[config.mk]
export PLATFORM = ihp-sg13g2
export DESIGN_NAME = vga_sprite_gen_flat
export DESIGN_NICKNAME = d
export VERILOG_FILES = /design/src/rtl/vga_pkg.sv /design/src/rtl/vga_sprite_gen_if.sv /design/src/rtl/vga_timing.sv /design/src/rtl/vga_sprite_gen.sv /design/src/flat_wrapper.sv
export SDC_FILE = /design/constraint.sdc
export NUM_CORES = 1
export LEC_CHECK = 0
export ABC_AREA = 1
export BUFFER_PORTS_ARGS = -buffer_cell sg13g2_buf_1
export CELL_PAD_IN_SITES_DETAIL_PLACEMENT = 1
export CELL_PAD_IN_SITES_GLOBAL_PLACEMENT = 2
export CORE_ASPECT_RATIO = 0.75
export CORE_UTILIZATION = 33
export CTS_BUF_LIST = sg13g2_buf_8
export DETAILED_ROUTE_END_ITERATION = 6
export PLACE_DENSITY = 0.89
export SETUP_SLACK_MARGIN = 0.4
export SKIP_LAST_GASP = 1
export SLEW_MARGIN = 25
export SYNTH_ARGS = -nofsm -noshare
export SYNTH_HDL_FRONTEND = slang
export SYNTH_HIERARCHICAL = 1
export SYNTH_SLANG_ARGS = --single-unit
[constraint.sdc]
create_clock -name clk -period 1.3 [get_ports clk]
set_input_delay 0.26 -clock clk [delete_from_list [all_inputs] [get_ports clk]]
set_output_delay 0.26 -clock clk [all_outputs]
set_load 0.02 [all_outputs]
[src/rtl/vga_pkg.sv]
// SVGA 800x600@60 timing constants and shared types
// for the sprite generator slice.
package vga_pkg;

  localparam int H_ACTIVE = 800;
  localparam int H_FP     = 40;
  localparam int H_SYNC   = 128;
  localparam int H_BP     = 88;
  localparam int H_TOTAL  = H_ACTIVE + H_FP + H_SYNC + H_BP;

  localparam int V_ACTIVE = 600;
  localparam int V_FP     = 1;
  localparam int V_SYNC   = 4;
  localparam int V_BP     = 23;
  localparam int V_TOTAL  = V_ACTIVE + V_FP + V_SYNC + V_BP;

  localparam int CNT_W = 11;
  localparam int CMP_W = 13;

  typedef logic [CNT_W-1:0]        cnt_t;
  typedef logic signed [CMP_W-1:0] scmp_t;
  typedef logic signed [10:0]      pos_t;
  typedef logic [23:0]             rgb_t;

  localparam pos_t RESET_CX = 11'sd400;
  localparam pos_t RESET_CY = 11'sd300;

  function automatic logic in_win(
    input cnt_t c,
    input int   lo,
    input int   hi
  );
    return (int'(c) >= lo) && (int'(c) <= hi);
  endfunction

endpackage

[src/rtl/vga_sprite_gen_if.sv]
// Video pin bundle between the sprite generator
// and the display DAC / sync drivers.
interface vga_sprite_gen_if;

  logic       hsync;
  logic       vsync;
  logic       blank;
  logic [7:0] r;
  logic [7:0] g;
  logic [7:0] b;

  modport master (
    output hsync, vsync, blank,
    output r, g, b
  );

  modport slave (
    input hsync, vsync, blank,
    input r, g, b
  );

endinterface

[src/rtl/vga_timing.sv]
// Raster counters plus registered sync, blank
// and frame pulses, one cycle behind the counters.
import vga_pkg::*;

module vga_timing #(
  parameter int H_ACT   = H_ACTIVE,
  parameter int H_FRONT = H_FP,
  parameter int H_SYN   = H_SYNC,
  parameter int H_BACK  = H_BP,
  parameter int V_ACT   = V_ACTIVE,
  parameter int V_FRONT = V_FP,
  parameter int V_SYN   = V_SYNC,
  parameter int V_BACK  = V_BP
) (
  input  logic clk,
  input  logic reset_n,
  output cnt_t hcnt_o,
  output cnt_t vcnt_o,
  output logic last_o,
  output logic hsync_o,
  output logic vsync_o,
  output logic blank_o,
  output logic sof_o,
  output logic eof_o
);

  localparam int HT  = H_ACT + H_FRONT + H_SYN + H_BACK;
  localparam int VT  = V_ACT + V_FRONT + V_SYN + V_BACK;
  localparam int HS0 = H_ACT + H_FRONT;
  localparam int VS0 = V_ACT + V_FRONT;

  cnt_t hcnt_q, hcnt_d;
  cnt_t vcnt_q, vcnt_d;
  logic hend, vend;
  logic hsync_q, vsync_q, blank_q;
  logic sof_q, eof_q;

  always_comb begin
    hend   = hcnt_q == cnt_t'(HT - 1);
    vend   = vcnt_q == cnt_t'(VT - 1);
    hcnt_d = hend ? '0 : hcnt_q + 1'b1;
    vcnt_d = vcnt_q;
    if (hend) begin
      vcnt_d = vend ? '0 : vcnt_q + 1'b1;
    end
  end

  always_ff @(posedge clk or negedge reset_n) begin
    if (!reset_n) begin
      hcnt_q  <= '0;
      vcnt_q  <= '0;
      hsync_q <= 1'b0;
      vsync_q <= 1'b0;
      blank_q <= 1'b1;
      sof_q   <= 1'b0;
      eof_q   <= 1'b0;
    end else begin
      hcnt_q  <= hcnt_d;
      vcnt_q  <= vcnt_d;
      hsync_q <= in_win(hcnt_q, HS0, HS0 + H_SYN - 1);
      vsync_q <= in_win(vcnt_q, VS0, VS0 + V_SYN - 1);
      blank_q <= !(in_win(hcnt_q, 0, H_ACT - 1) &&
                   in_win(vcnt_q, 0, V_ACT - 1));
      eof_q   <= (hcnt_q == cnt_t'(H_ACT - 1)) &&
                 (vcnt_q == cnt_t'(V_ACT - 1));
      sof_q   <= (hcnt_q == cnt_t'(HT - 2)) && vend;
    end
  end

  assign hcnt_o  = hcnt_q;
  assign vcnt_o  = vcnt_q;
  assign last_o  = hend && vend;
  assign hsync_o = hsync_q;
  assign vsync_o = vsync_q;
  assign blank_o = blank_q;
  assign sof_o   = sof_q;
  assign eof_o   = eof_q;

endmodule

[src/rtl/vga_sprite_gen.sv]
// SVGA timing + single filled-square sprite; the centre is latched per frame.
// Define CROSSHAIR_EN to overlay a 1-pixel crosshair inside the sprite.
import vga_pkg::*;

module vga_sprite_gen #(
  parameter int   SIZE       = 32,
  parameter rgb_t SPRITE_RGB = 24'hFF0000,
  parameter rgb_t BG_RGB     = 24'h000080,
  parameter int   H_ACT      = H_ACTIVE,
  parameter int   H_FRONT    = H_FP,
  parameter int   H_SYN      = H_SYNC,
  parameter int   H_BACK     = H_BP,
  parameter int   V_ACT      = V_ACTIVE,
  parameter int   V_FRONT    = V_FP,
  parameter int   V_SYN      = V_SYNC,
  parameter int   V_BACK     = V_BP
) (
  input  logic clk,
  input  logic reset_n,
  input  pos_t centerX,
  input  pos_t centerY,
  output logic SOF,
  output logic EOF,
  vga_sprite_gen_if.master vga
);

  localparam scmp_t HALF = scmp_t'(SIZE / 2);
  localparam scmp_t ONE  = 13'sd1;

  cnt_t  hcnt, vcnt;
  logic  last, hsync, vsync, blank;
  pos_t  cx_q, cy_q;
  rgb_t  rgb_q, rgb_d;
  scmp_t hs, vs, cxs, cys;
  scmp_t xlo, xhi, ylo, yhi;
  logic  act, hit;

  vga_timing #(
    .H_ACT   (H_ACT),
    .H_FRONT (H_FRONT),
    .H_SYN   (H_SYN),
    .H_BACK  (H_BACK),
    .V_ACT   (V_ACT),
    .V_FRONT (V_FRONT),
    .V_SYN   (V_SYN),
    .V_BACK  (V_BACK)
  ) u_timing (
    .clk     (clk),
    .reset_n (reset_n),
    .hcnt_o  (hcnt),
    .vcnt_o  (vcnt),
    .last_o  (last),
    .hsync_o (hsync),
    .vsync_o (vsync),
    .blank_o (blank),
    .sof_o   (SOF),
    .eof_o   (EOF)
  );

  // Signed 13-bit compare so off-screen centres clip without wrap.
  always_comb begin
    hs  = {2'b00, hcnt};
    vs  = {2'b00, vcnt};
    cxs = {{2{cx_q[10]}}, cx_q};
    cys = {{2{cy_q[10]}}, cy_q};
    xlo = cxs - HALF;
    xhi = cxs + HALF - ONE;
    ylo = cys - HALF;
    yhi = cys + HALF - ONE;
    hit = (hs >= xlo) && (hs <= xhi) &&
          (vs >= ylo) && (vs <= yhi);
    act = in_win(hcnt, 0, H_ACT - 1) &&
          in_win(vcnt, 0, V_ACT - 1);
    rgb_d = '0;
    if (act) begin
      rgb_d = hit ? SPRITE_RGB : BG_RGB;
    end
`ifdef CROSSHAIR_EN
    if (act && hit && ((hs == cxs) || (vs == cys))) begin
      rgb_d = ~SPRITE_RGB;
    end
`endif
  end

  always_ff @(posedge clk or negedge reset_n) begin
    if (!reset_n) begin
      cx_q  <= RESET_CX;
      cy_q  <= RESET_CY;
      rgb_q <= '0;
    end else begin
      rgb_q <= rgb_d;
      if (last) begin
        cx_q <= centerX;
        cy_q <= centerY;
      end
    end
  end

  assign vga.hsync = hsync;
  assign vga.vsync = vsync;
  assign vga.blank = blank;
  assign vga.r     = rgb_q[23:16];
  assign vga.g     = rgb_q[15:8];
  assign vga.b     = rgb_q[7:0];

endmodule
[src/flat_wrapper.sv]
// flat-port wrapper written by rule: the top's interface ports become plain ports
module vga_sprite_gen_flat 
#(
  parameter int   SIZE       = 32,
  parameter rgb_t SPRITE_RGB = 24'hFF0000,
  parameter rgb_t BG_RGB     = 24'h000080,
  parameter int   H_ACT      = H_ACTIVE,
  parameter int   H_FRONT    = H_FP,
  parameter int   H_SYN      = H_SYNC,
  parameter int   H_BACK     = H_BP,
  parameter int   V_ACT      = V_ACTIVE,
  parameter int   V_FRONT    = V_FP,
  parameter int   V_SYN      = V_SYNC,
  parameter int   V_BACK     = V_BP
)
  (clk, reset_n, centerX, centerY, SOF, EOF, vga_hsync, vga_vsync, vga_blank, vga_r, vga_g, vga_b);
  vga_sprite_gen_if vga_i ();
  input  logic clk;
  input  logic reset_n;
  input  pos_t centerX;
  input  pos_t centerY;
  output logic SOF;
  output logic EOF;
  output wire logic [$bits(vga_i.hsync)-1:0] vga_hsync;
  output wire logic [$bits(vga_i.vsync)-1:0] vga_vsync;
  output wire logic [$bits(vga_i.blank)-1:0] vga_blank;
  output wire logic [$bits(vga_i.r)-1:0] vga_r;
  output wire logic [$bits(vga_i.g)-1:0] vga_g;
  output wire logic [$bits(vga_i.b)-1:0] vga_b;
  assign vga_hsync = vga_i.hsync;
  assign vga_vsync = vga_i.vsync;
  assign vga_blank = vga_i.blank;
  assign vga_r = vga_i.r;
  assign vga_g = vga_i.g;
  assign vga_b = vga_i.b;
  vga_sprite_gen #(.SIZE(SIZE), .SPRITE_RGB(SPRITE_RGB), .BG_RGB(BG_RGB), .H_ACT(H_ACT), .H_FRONT(H_FRONT), .H_SYN(H_SYN), .H_BACK(H_BACK), .V_ACT(V_ACT), .V_FRONT(V_FRONT), .V_SYN(V_SYN), .V_BACK(V_BACK)) u_core (.clk(clk), .reset_n(reset_n), .centerX(centerX), .centerY(centerY), .SOF(SOF), .EOF(EOF), .vga(vga_i));
endmodule
# Word-level counts from Yosys, hierarchy flattened
# Cells that the tools add are included.
dict set report totals {
  reg_bits 73
  in_bits 24
  out_inout_bits 29
  word_cells 47
}
dict set report op_classes {
  add_sub_neg 8
  order_cmp 10
  n_eq_ne 5
  mux 4
  reduce_logical 10
}
# cell count
set op_table {}
lappend op_table {{$mux 24} 2}
lappend op_table {{$le 11x10->1 const B} 4}
lappend op_table {{$eq 11x10->1 const B} 3}
lappend op_table {{$ge 12x13->1} 2}
lappend op_table {{$le 12x13->1} 2}
lappend op_table {{$sub 13x2->13 const B} 2}
lappend op_table {{$add 11x6->12 const B} 2}
lappend op_table {{$sub 11x6->12 const B} 2}
lappend op_table {{$add 11x1->11 const B} 2}
lappend op_table {{$eq 11x11->1 const B} 2}
lappend op_table {{$ge 11x10->1 const B} 2}
lappend op_table {{$mux 11} 2}
lappend op_table {{$logic_and 1x1->1} 9}
lappend op_table {{$logic_not 1->1} 1}

# Logic depth before layout (Yosys ltp)
# Gate-level depths: netlist of run 1.
dict set report depth {
  ltp_word 8
  mapped_depth 20
}

# Cells and area by module
# The synthesis of run 1 kept the hierarchy.
# mod n_inst cells_each area_per_inst_um2
set by_module_without_submodules {}
lappend by_module_without_submodules {vga_sprite_gen 1 345 3809.8}
lappend by_module_without_submodules {vga_timing 1 148 2373.2}

# Least setup slack after synthesis of run 1
# No wires, ideal clock.
dict set report synth_path {
  kind {register -> register}
  start {register u_core.cx_q[0]}
  end {register u_core.rgb_q[22]}
  setup_ns 0.121
  t_arrival_ns 1.219
  required_ns 1.179
  slack_ns -0.040
  path_stages_with_launch 16
  period_less_slack_ns 1.340
  path_cell_list {dfrbpq_1 > nor2_2 > nand3_1 > nand3_1 > nand2b_2 > nor2_2 > nand2_2 > nand2_1 > nand2_2 > nand2_1 > nand3_1 > nor2_1 > nand2_1 > nor2b_2 > nand2_2 > nor2_2}
}
dict set report synth_via {
  elab_chain_len 8
  elab_cells_between_ends 10
}
# element line
set synth_rtl {}
lappend synth_rtl {{start: declaration} vga_sprite_gen.sv:32} ;# pos_t cx_q, cy_q;
lappend synth_rtl {{start signal: assignment} vga_sprite_gen.sv:93} ;# cx_q <= centerX;
lappend synth_rtl {{$add 11x6->12} vga_sprite_gen.sv:67} ;# xhi = cxs + HALF - ONE;
lappend synth_rtl {{$sub 13x2->13} vga_sprite_gen.sv:67}
lappend synth_rtl {{$le 12x13->1} vga_sprite_gen.sv:70} ;# hit = (hs >= xlo) && (hs <= xhi) &&
lappend synth_rtl {{$logic_and 1x1->1 (*) (2 in series)} vga_sprite_gen.sv:70}
lappend synth_rtl {{$logic_and 1x1->1 (*)} vga_sprite_gen.sv:71} ;# (vs >= ylo) && (vs <= yhi);
lappend synth_rtl {{$mux 24 (*)} vga_sprite_gen.sv:76} ;# rgb_d = hit ? SPRITE_RGB : BG_RGB;
lappend synth_rtl {{$mux 24 (*)} vga_sprite_gen.sv:75} ;# if (act) begin
lappend synth_rtl {{end signal: assignment} vga_sprite_gen.sv:91} ;# rgb_q <= rgb_d;
lappend synth_rtl {{end: declaration} vga_sprite_gen.sv:33} ;# rgb_t rgb_q, rgb_d;
# Every way passes the cells marked *; elsewhere a longest branch is shown, timed or not.
# A chain may end at the register's enable or synchronous reset.

# Worst setup path after layout of run 1
dict set report layout_path {
  start {register u_core.cx_q[0]}
  end {register u_core.rgb_q[7]}
}
dict set report layout_via {
  elab_chain_len 8
  elab_cells_between_ends 10
}
# element line
set layout_rtl {}
lappend layout_rtl {{$add 11x6->12} vga_sprite_gen.sv:67}
lappend layout_rtl {{$sub 13x2->13} vga_sprite_gen.sv:67}
lappend layout_rtl {{$le 12x13->1} vga_sprite_gen.sv:70}
lappend layout_rtl {{$logic_and 1x1->1 (*) (2 in series)} vga_sprite_gen.sv:70}
lappend layout_rtl {{$logic_and 1x1->1 (*)} vga_sprite_gen.sv:71}
lappend layout_rtl {{$mux 24 (*)} vga_sprite_gen.sv:76}
lappend layout_rtl {{$mux 24 (*)} vga_sprite_gen.sv:75}
lappend layout_rtl {{via u_core.rgb_d[7]} vga_sprite_gen.sv:33}
# The timed path passes the listed nets; every way through them passes the cells marked *.

==> results.md, run 1 <==
* CP startpoint kind: flip-flop
* Final Cycle Share at 113%
* Avg Cell Area, Syn at 12.5 sq um
* Area of the die at 29600 sq um
* Vias in the first global route at 3921
* Ys Warns at 5
* Worst min-delay path category: in2reg
* FF+latch count, synth at 51
* Non-filler cells, final at 672
* RSZ-0062 raised after global routing: yes
* Count of cell types in the netlist at 26
* Row count at 30
* Setup Viol. Count Final at 2
* Fillers at 1346
* Crit path buf inv count at 2
* TritonCTS Buffers at 9
* Worst setup margin at -0.173 ns
* WL Metal4 at 487 microns
* Failing checks: setup timing
* Area of the multi-input gates at 3400 sq um
* R2R Setup Slk at -0.17 ns
* H-tree levels at 3
* P per Cell Area at 361 nW/um^2
* Initial antenna violation count at 0
* Worst EP required at 1.35 ns
* Placed cells at 593
* Max FO, Critical Path at 4
* Ys flop type: dfrbpq_1
* Slowest stage delay, CP at 0.20 ns
* Antenna viol nets, final at 0
* Initial Utilization at 34.6%
* Post-synth top cells: 98 x nand2_1, 66 x inv_1, 58 x nor2_1
* Fin crit period at 1.47 ns
* Area leader, netlist: dfrbpq_1
* Grt ovf at 0
* Max Transition Viols Final at 0
* Worst hold slack at 0.205 ns
* Worst-Skew Late Latency at 0.18 ns
* Max Fclk at 679 MHz
* Part of the Yosys area used for sequential elements at 40.4%
* CTS Sinks at 51
* Placer congestion estimate at 0.467
* Placeable core area at 17900 sq um
* Drt drc at 0
* Via count at 3715
* Metal3 wire len at 6.98 mm
* Ant diodes at 0
* Largest net degree at the start of global routing at 9
* Critical Path Most Common Cell: nor2_2
* Count leader, synth: nand2_1
* Crit end category: flip-flop
* Clock transition at path regs at 0.04 ns
* Worst path slowest cell: dfrbpq_2
* Nets at 691
* Tap cells at 0
* Cell Area, Synth at 6180 sq um
* IO Count at 53
* Synth top area cells: dfrbpq_1 40%, nand2_1 12%, nor2_1 6.8%
* Final clock skew at 0.00274 ns
* I/O Buffers at 37
* Top delay family on crit path: simple AND/OR/NAND/NOR gates
* Slew @ Worst Pin at 0.269 ns
* VDD IR max at 7.12 mV
* Cell count after synthesis at 493
* Routed WL per cell at 23.6 microns
* Die span in y at 154 microns
* Post-Route WL at 15.8 mm
* Root Driver: buf_8
* Critical path class: reg2reg
* All-layer global routing usage at 6.86%
* Initial DRT Pass Iterations at 4
* Global-route wire length before repair at 24.2 mm
* Starting DRT DRC Count at 179
* Share of layout cells above drive strength 1 at 24.7%
* Yosys top cell area share at 40.4%
* Slew Limit Headroom at 89.3%
* Total power at 3050 uW
* Clk buf depth at 2
* Metal2 WL at 8.36 mm
* Die width at 193 microns
* Crit-path cells: nor2_2, nand3_1, buf_4, nand3_1, nand2b_2, nor2_2, xnor2_1, buf_2, nor2_2, nor3_2, nand2_1, nand2_1, nand2_2, a21oi_1
* CTS tree: built
* Storage element area at 2540 sq um
* Area Overhead vs Synth at 36.5%
* Leak at 0.561 uW
* Data arrival, critical path at 1.52 ns
* Run status: finished with violations
* Pins over their fanout limit at 0
* Hpwl dp at 11.2 mm
* Max cap viols at 0
* Final hold violations at 0
* Vias per cell at 5.53
==> logic make-up (layout without fill, tap and decap cells) <==
group,Yosys count,in the layout,synth area share (%)
compound gates,80,80,12.1
xor+xnor,24,24,5.63
buf+inv,96,261,9.39
flops,51,51,40.4
mux,1,1,0.293
other cells,1,15,0.117
simple gates,240,240,32.0
==> flip-flops by register name (all words and copies together) (netlist names) <==
register and cells:
u_core/cx_q 11, u_core/cy_q 11, u_core/u_timing/hcnt_o 11, u_core/u_timing/vcnt_o 11, u_core/rgb_q 2, u_core/u_timing/blank_o 1
u_core/u_timing/eof_o 1, u_core/u_timing/hsync_o 1, u_core/u_timing/sof_o 1, u_core/u_timing/vsync_o 1
==> per-layer routing <==
layer   vias up  GRT usage, %  share of wire (%)
Metal1     1941             -                  -
Metal5        -             0                  0
Metal4        0         0.178                3.1
Metal3       69          11.6                 44
Metal2     1705          16.1                 53
==> where the power goes <==
group | internal [uW] | switching (uW)
logic | 19.8 | 49.2
registers | 2010 | 0
clock network | 527 | 440
==> placed cells by master, fill, tap and decap left out, drive strengths merged <==
master,n
xnor2,22
a21oi,39
buf,185
o21ai,28
nand2,104
nand3b,3
dfrbpq,51
mux2,1
a21o,1
xor2,2
nor2,65
nor2b,9
nand4,9
nand2b,8
a22oi,12
inv,76
nor3,15
tielo,15
nand3,27
==> stage by stage <==
| stage | setup TNS (ns) | cell area [sq um] | setup slack (ns) | util [%] |
|---|---|---|---|---|
| after floorplan | -0.0000705 | 6380 | -0.0000705 | - |
| after global placement | -0.739 | 7090 | -0.0681 | 39.7 |
| after detailed placement | -1.79 | 7090 | -0.188 | 39.7 |
| after CTS | -0.244 | 8080 | -0.128 | 45.3 |
| after global routing | -0.774 | 8440 | -0.269 | 47.3 |
| final | -0.339 | 8440 | -0.173 | 47.3 |
==> worst paths after layout <==
path / end / startpoint / depth (start not counted)
setup / recovery: u_core/rgb_q[7]$_DFF_PN0_ / u_core/cx_q[0]$_DFFE_PN0P_ / 14
hold / removal: u_core/cx_q[4]$_DFFE_PN1P_ / centerX[4] / 2
setup reg to reg: u_core/rgb_q[7]$_DFF_PN0_ / u_core/cx_q[0]$_DFFE_PN0P_ / 14
hold reg to reg: u_core/u_timing/blank_o$_DFF_PN1_ / u_core/u_timing/hcnt_o[10]$_DFF_PN0_ / 1
max in group asynchronous: u_core/cx_q[6]$_DFFE_PN0P_ / reset_n / 2
min in group asynchronous: u_core/u_timing/hcnt_o[3]$_DFF_PN0_ / reset_n / 1
==> layout make-up <==
class / count / area share [%]
tie: 15 / 1.29
inverter: 69 / 4.77
clock inverter: 7 / 0.452
timing repair buffer: 176 / 20.6
clock buffer: 9 / 2.52
multi-input combinational: 345 / 40.3
sequential: 51 / 30.1
==> timing repair <==
action	4_1_cts	5_1_grt
pin swaps	24	35
endpoints found under the setup margin	43	46
hold buffers	0	0
gates resized for setup	73	45
setup buffers	44	19
Note: power is estimated with default switching activity, not from simulation.
==> inputs of run 2 (changes only) <==
--- a/config.mk
+++ b/config.mk
@@ -6,7 +6,7 @@
 export NUM_CORES = 1
 export LEC_CHECK = 0
 export ABC_AREA = 1
-export BUFFER_PORTS_ARGS = -buffer_cell sg13g2_buf_1
+export BUFFER_PORTS_ARGS = -buffer_cell sg13g2_buf_2
 export CELL_PAD_IN_SITES_DETAIL_PLACEMENT = 1
 export CELL_PAD_IN_SITES_GLOBAL_PLACEMENT = 2
 export CORE_ASPECT_RATIO = 0.75
==> run 2 against run 1 <==
Effect of this change:
- the run still ends with setup timing unresolved
- non-clock buffer count up 21
- die area unchanged
- flip-flop and latch count unchanged
- worst hold slack worse by 0.0023 ns
- clock-buffer cell count unchanged
- clock skew up 0.0042 ns
- final area up 3.7%
- utilization up 1.8 points
==> results.md, run 2 (same netlist as run 1, synthesis figures left out) <==
* Placer congestion estimate at 0.468 (+0.30%)
* Hold path depth at 2 (unchanged)
* Share of layout cells above drive strength 1 at 28.4% (+3.7 points)
* R2R Setup Slk at -0.18 ns (about the same)
* Run status: finished with violations
* Starting DRT DRC Count at 186 (+3.9%)
* Routed WL per cell at 25.1 microns (+6.4%)
* Nets at 712 (+3.0%)
* Drt drc at 0 (unchanged)
* Final hold violations at 0 (unchanged)
* Metal3 wire len at 7.20 mm (+3.1%)
* Initial Utilization at 34.6% (unchanged)
* Post-placement cell area at 7140 sq um (+0.67%)
* WL Metal4 at 524 microns (+7.6%)
* Row count at 30 (unchanged)
* CTS tree: built
* Pins over their fanout limit at 0 (unchanged)
* Crit. path cell count at 14 (unchanged)
* Final Cycle Share at 113% (+0.21 points)
* VDD IR max at 8.02 mV (+13%)
* Max Fclk at 678 MHz (-0.18%)
* Fillers at 1333 (-0.97%)
* Crit end category: flip-flop
* P per Cell Area at 350 nW/um^2 (-3.0%)
* Data arrival, critical path at 1.53 ns (about the same)
* Crit-path cells: inv_2, nand3_1, buf_4, nand3_1, nand2b_2, nor2_2, xnor2_1, buf_2, a21oi_2, nor3_2, nand2_1, nand2_2, nand2_2, a21oi_2
* HP Start: centerX[4]
* Worst EP required at 1.35 ns (about the same)
* Global-route wire length before repair at 25.5 mm (+5.5%)
* Via count at 3939 (+6.0%)
* Grt ovf at 0 (unchanged)
* Die width at 193 microns (unchanged)
* Crit. Startpoint: u_core/cx_q[3]$_DFFE_PN0P_
* Post-Route WL at 17.4 mm (+9.8%)
* Area of the die at 29600 sq um (unchanged)
* Placeable core area at 17900 sq um (unchanged)
* Reg2reg start: u_core/cx_q[3]$_DFFE_PN0P_
* I/O Buffers at 37 (unchanged)
* All-layer global routing usage at 7.39% (+0.53 points)
* Area Overhead vs Synth at 41.5%
* Vias per cell at 5.68 (+2.8%)
* Critical path class: reg2reg
* Largest net degree at the start of global routing at 9 (unchanged)
* Commonest non-fill, non-tap cell in the layout: buf_1
* Max FO, Critical Path at 4 (unchanged)
* CTS Sinks at 51 (unchanged)
* Crit path buf inv count at 3 (+1)
* Worst setup margin at -0.175 ns (-0.00267 ns)
* Top delay family on crit path: simple AND/OR/NAND/NOR gates
* Worst path slowest cell: dfrbpq_2
* CP startpoint kind: flip-flop
* Worst min-delay path category: in2reg
* Slew @ Worst Pin at 0.248 ns (-0.0212 ns)
* Clock transition at path regs at 0.04 ns (about the same)
* Final core occ at 49.0% (+1.8 points)
* Initial DRT Pass Iterations at 4 (unchanged)
* Root Driver: buf_8
* Most frequent cells in the layout: 123 x buf_1, 68 x inv_1, 68 x nand2_1
* Max Transition Viols Final at 0 (unchanged)
* Ant diodes at 0 (unchanged)
* Slew Limit Headroom at 90.1% (+0.85 points)
* Setup TNS at -0.420 ns (-0.0807 ns)
* Final instance area at 8750 sq um (+3.7%)
* Hpwl dp at 11.4 mm (+1.6%)
* Clk buf depth at 2 (unchanged)
* Max cap viols at 0 (unchanged)
* IO Count at 53 (unchanged)
* TritonCTS Buffers at 9 (unchanged)
* Initial antenna violation count at 0 (unchanged)
* Failing checks: setup timing
* Leak at 0.547 uW (-2.6%)
* Worst-Skew Late Latency at 0.18 ns (about the same)
* Slowest stage delay, CP at 0.19 ns (about the same)
* Pre-CTS WS at -0.204 ns (-0.0153 ns)
* Setup Viol. Count Final at 3 (+1)
* Cells on worst reg2reg path at 14 (unchanged)
* Die span in y at 154 microns (unchanged)
* RSZ-0062 raised after global routing: yes
* Tap cells at 0 (unchanged)
* Vias in the first global route at 3946 (+0.64%)
* Fin crit period at 1.48 ns (+0.00267 ns)
* Metal2 WL at 9.65 mm (+16%)
* H-tree levels at 3 (unchanged)
* Final clock skew at 0.00695 ns (+0.00421 ns)
* Antenna viol nets, final at 0 (unchanged)
-- run 2: final timing paths --
check                                                       to
min in group asynchronous  u_core/u_timing/hcnt_o[2]$_DFF_PN0_
hold reg to reg            u_core/u_timing/hcnt_o[1]$_DFF_PN0_
hold / removal                      u_core/cx_q[4]$_DFFE_PN1P_
setup / recovery                     u_core/rgb_q[7]$_DFF_PN0_
setup reg to reg                     u_core/rgb_q[7]$_DFF_PN0_
max in group asynchronous           u_core/cx_q[7]$_DFFE_PN1P_
-- run 2: timing repair --
action,CTS,global route
hold endpoints to repair,0,0
endpoints found under the setup margin,44,48
setup buffers,53,30
resized for setup,44,75
pin swaps,20,32
hold buffers,0,0
-- run 2: power breakdown --
group	switching, uW	internal (uW)
logic	50.3	22.3
clock network	456	527
registers	0	2010
total	507	2560
-- run 2: stage by stage --
step           hold WS, ns  std cells  total power (uW)
6_report             0.203        693              3070
5_1_grt              0.190        693              3150
4_1_cts              0.195        663              3060
3_5_place_dp         0.310        594              2100
3_3_place_gp         0.304        594              2090
2_1_floorplan        0.282        507              2050
-- run 2: per-layer routing --
layer	up-vias	GRT usage, %	part of all wire [%]
Metal1	1992	-	-
Metal2	1839	18.5	56
Metal3	108	11.6	41
Metal4	0	0.148	3.0
Metal5	-	0	0
-- run 2: worst register-to-register path, stage delays in order (launching register included) --
cell and delay (ns):
dfrbpq_2 0.19, inv_2 0.03, nand3_1 0.04, buf_4 0.10
nand3_1 0.10, nand2b_2 0.15, nor2_2 0.11, xnor2_1 0.11
buf_2 0.12, a21oi_2 0.07, nor3_2 0.10, nand2_1 0.07
nand2_2 0.04, nand2_2 0.06, a21oi_2 0.06
-- run 2: area by class of cell --
| cell class | count | area (sq um) | share of cell area, % |
|---|---|---|---|
| multi-input combinational | 345 | 3400 | 38.8 |
| tie | 15 | 109 | 1.24 |
| clock inverter | 7 | 38.1 | 0.435 |
| inverter | 69 | 408 | 4.66 |
| timing repair buffer | 197 | 2050 | 23.5 |
| sequential | 51 | 2530 | 28.9 |
| clock buffer | 9 | 212 | 2.43 |
==> inputs of run 3 (changes only) <==
--- a/config.mk
+++ b/config.mk
@@ -13,6 +13,7 @@
 export CORE_UTILIZATION = 33
 export CTS_BUF_LIST = sg13g2_buf_8
 export DETAILED_ROUTE_END_ITERATION = 6
+export GPL_TIMING_DRIVEN = 0
 export PLACE_DENSITY = 0.89
 export SETUP_SLACK_MARGIN = 0.4
 export SKIP_LAST_GASP = 1
==> run 3 against run 2 <==
Effect of this change:
- total power hardly changed
- highest routed layer unchanged
- die area unchanged
- worst hold slack got worse by 0.00098 ns
- routed wire length shrank 1.4%
- the run still ends with setup timing unresolved
- clock power is 0.8% lower
- sequential power hardly changed
- clock-buffer cell count is the same
- register-to-register slack worse by 0.08 ns
- cell count shrank 3.3%
- global-route usage up 0.31 points
==> results.md, run 3 (same netlist as run 1, synthesis figures left out) <==
* Global-route wire length before repair at 26.1 mm (+2.1%)
* Leak at 0.571 uW (+4.5%)
* VDD IR max at 6.36 mV (-21%)
* Clock transition at path regs at 0.03 ns (about the same)
* IO Count at 53 (unchanged)
* Slew Limit Headroom at 88.7% (-1.4 points)
* Worst EP required at 1.36 ns (about the same)
* Vias in the first global route at 3972 (+0.66%)
* I/O Buffers at 37 (unchanged)
* Area Overhead vs Synth at 32.7%
* Setup Viol. Count Final at 19 (+16)
* All-layer global routing usage at 7.69% (+0.31 points)
* Die width at 193 microns (unchanged)
* Worst-Skew Late Latency at 0.19 ns (about the same)
* Hpwl dp at 11.3 mm (-0.51%)
* Root Driver: buf_8
* Initial Utilization at 34.6% (unchanged)
* Worst min-delay path category: in2reg
* Cells on worst reg2reg path at 14 (unchanged)
* P per Cell Area at 374 nW/um^2 (+6.8%)
* Pre-CTS WS at -0.480 ns (-0.276 ns)
* Slew @ Worst Pin at 0.282 ns (+0.0346 ns)
* Pins over their fanout limit at 0 (unchanged)
* Row count at 30 (unchanged)
* Initial antenna violation count at 0 (unchanged)
* Worst Hold End: u_core/cy_q[3]$_DFFE_PN1P_
* Post-placement cell area at 6820 sq um (-4.4%)
* Tap cells at 0 (unchanged)
* Final instance area at 8200 sq um (-6.3%)
* Final clock skew at 0.00519 ns (-0.00177 ns)
* CTS Hold Bufs at 0 (unchanged)
* Final core occ at 45.9% (-3.1 points)
* Starting DRT DRC Count at 191 (+2.7%)
* Antenna viol nets, final at 0 (unchanged)
* Share of layout cells above drive strength 1 at 24.6% (-3.8 points)
* Final Cycle Share at 120% (+6.4 points)
* Die span in y at 154 microns (unchanged)
* Data arrival, critical path at 1.62 ns (+0.09 ns)
* TritonCTS Buffers at 9 (unchanged)
* Area of the die at 29600 sq um (unchanged)
* Reg2reg start: u_core/cx_q[1]$_DFFE_PN0P_
* Grt ovf at 0 (unchanged)
* Vias per cell at 5.68 (-0.11%)
* Critical path class: reg2reg
* Crit end category: flip-flop
* H-tree levels at 3 (unchanged)
* Largest net degree at the start of global routing at 9 (unchanged)
* Initial DRT Pass Iterations at 5 (+1)
* CTS tree: built
* Ant diodes at 0 (unchanged)
* CTS Sinks at 51 (unchanged)
* Most frequent cells in the layout: 107 x buf_1, 87 x nand2_1, 67 x inv_1
* Final hold violations at 0 (unchanged)
* Max Transition Viols Final at 0 (unchanged)
* Fillers at 1363 (+2.3%)
* Post-Route WL at 17.1 mm (-1.4%)
* RSZ-0062 raised after global routing: yes
* Placeable core area at 17900 sq um (unchanged)
* Hold path depth at 2 (unchanged)
* Failing checks: setup timing
* R2R Setup Slk at -0.26 ns (-0.08 ns)
* Routed WL per cell at 25.6 microns (+2.0%)
* Worst hold slack at 0.202 ns (-0.000978 ns)
* Fin crit period at 1.56 ns (+0.0836 ns)
* Drt drc at 0 (unchanged)
* Via count at 3804 (-3.4%)
* Placer congestion estimate at 0.470 (+0.38%)
* Clk buf depth at 2 (unchanged)
* CP startpoint kind: flip-flop
* HP Start: centerY[3]
* Run status: finished with violations
* Worst r2r dst: u_core/rgb_q[22]$_DFF_PN0_
* Max Fclk at 641 MHz (-5.4%)
* Worst setup margin at -0.259 ns (-0.0836 ns)
* Max cap viols at 0 (unchanged)
* Commonest non-fill, non-tap cell in the layout: buf_1
* Max FO, Critical Path at 4 (unchanged)
* Total power at 3070 uW (about the same)
* Nets at 690 (-3.1%)
[run 3: power by group]
part	switching (uW)	internal (uW)	total, uW
Clock	451	524	976
Combinational	51.2	29.7	81.0
Sequential	0	2010	2010
Total	502	2570	3070
[run 3: layout make-up]
| cell class | instances | area, sq um | area share, % |
|---|---|---|---|
| Multi-Input combinational cell | 345 | 3250 | 39.7 |
| Sequential cell | 51 | 2550 | 31.1 |
| Timing Repair Buffer | 148 | 1340 | 16.4 |
| Inverter | 69 | 405 | 4.93 |
| Buffer | 27 | 299 | 3.65 |
| Clock buffer | 9 | 212 | 2.59 |
| Tie cell | 15 | 109 | 1.33 |
| Clock inverter | 6 | 32.7 | 0.398 |
[run 3: per-stage QoR]
step	instances	TNS (ns)
final	670	-0.908
after global routing	670	-3.05
after CTS	654	-0.431
after detailed placement	559	-8.88
after global placement	544	-4.50
after floorplan	507	-0.0000705
[run 3: timing repair]
item	CTS	global route
setup endpoints to repair	56	59
pin swaps	32	23
gates resized for setup	69	25
setup buffers	80	16
[run 3: worst max path at each step]
stage	slack (ns)	to	start	cells past startpoint
2_1_floorplan	-0.00007	u_core/rgb_q[22]$_DFF_PN0_	u_core/cy_q[1]$_DFFE_PN0P_	13
3_3_place_gp	-0.27	u_core/cy_q[7]$_DFFE_PN0P_	u_core/u_timing/vcnt_o[9]$_DFFE_PN0P_	9
3_5_place_dp	-0.48	u_core/cx_q[3]$_DFFE_PN0P_	u_core/u_timing/vcnt_o[9]$_DFFE_PN0P_	10
4_1_cts	-0.18	u_core/rgb_q[7]$_DFF_PN0_	u_core/cx_q[1]$_DFFE_PN0P_	14
5_1_grt	-0.41	u_core/rgb_q[22]$_DFF_PN0_	u_core/cx_q[1]$_DFFE_PN0P_	14
6_report	-0.26	u_core/rgb_q[22]$_DFF_PN0_	u_core/cx_q[1]$_DFFE_PN0P_	14
[run 3: layer usage]
metal | track usage (%) | vias up | part of all wire (%) | wire (microns)
Metal2 | 18.5 | 1784 | 52 | 8900
Metal5 | 0 | - | 0 | 0
Metal4 | 0.0889 | 0 | 3.3 | 570
Metal3 | 12.7 | 79 | 45 | 7670
Metal1 | - | 1941 | - | -
[run 3: critical path: stages, from the launching register on]
cell,delay (ns)
dfrbpq_2,0.20
nor2_2,0.04
nand3_1,0.04
buf_4,0.10
nand3_1,0.10
nand2b_2,0.15
buf_2,0.09
xnor2_1,0.12
nand2_1,0.08
nand4_1,0.12
nor2_1,0.11
nand3_1,0.11
nand2_2,0.08
nand2_2,0.05
nor2_2,0.04
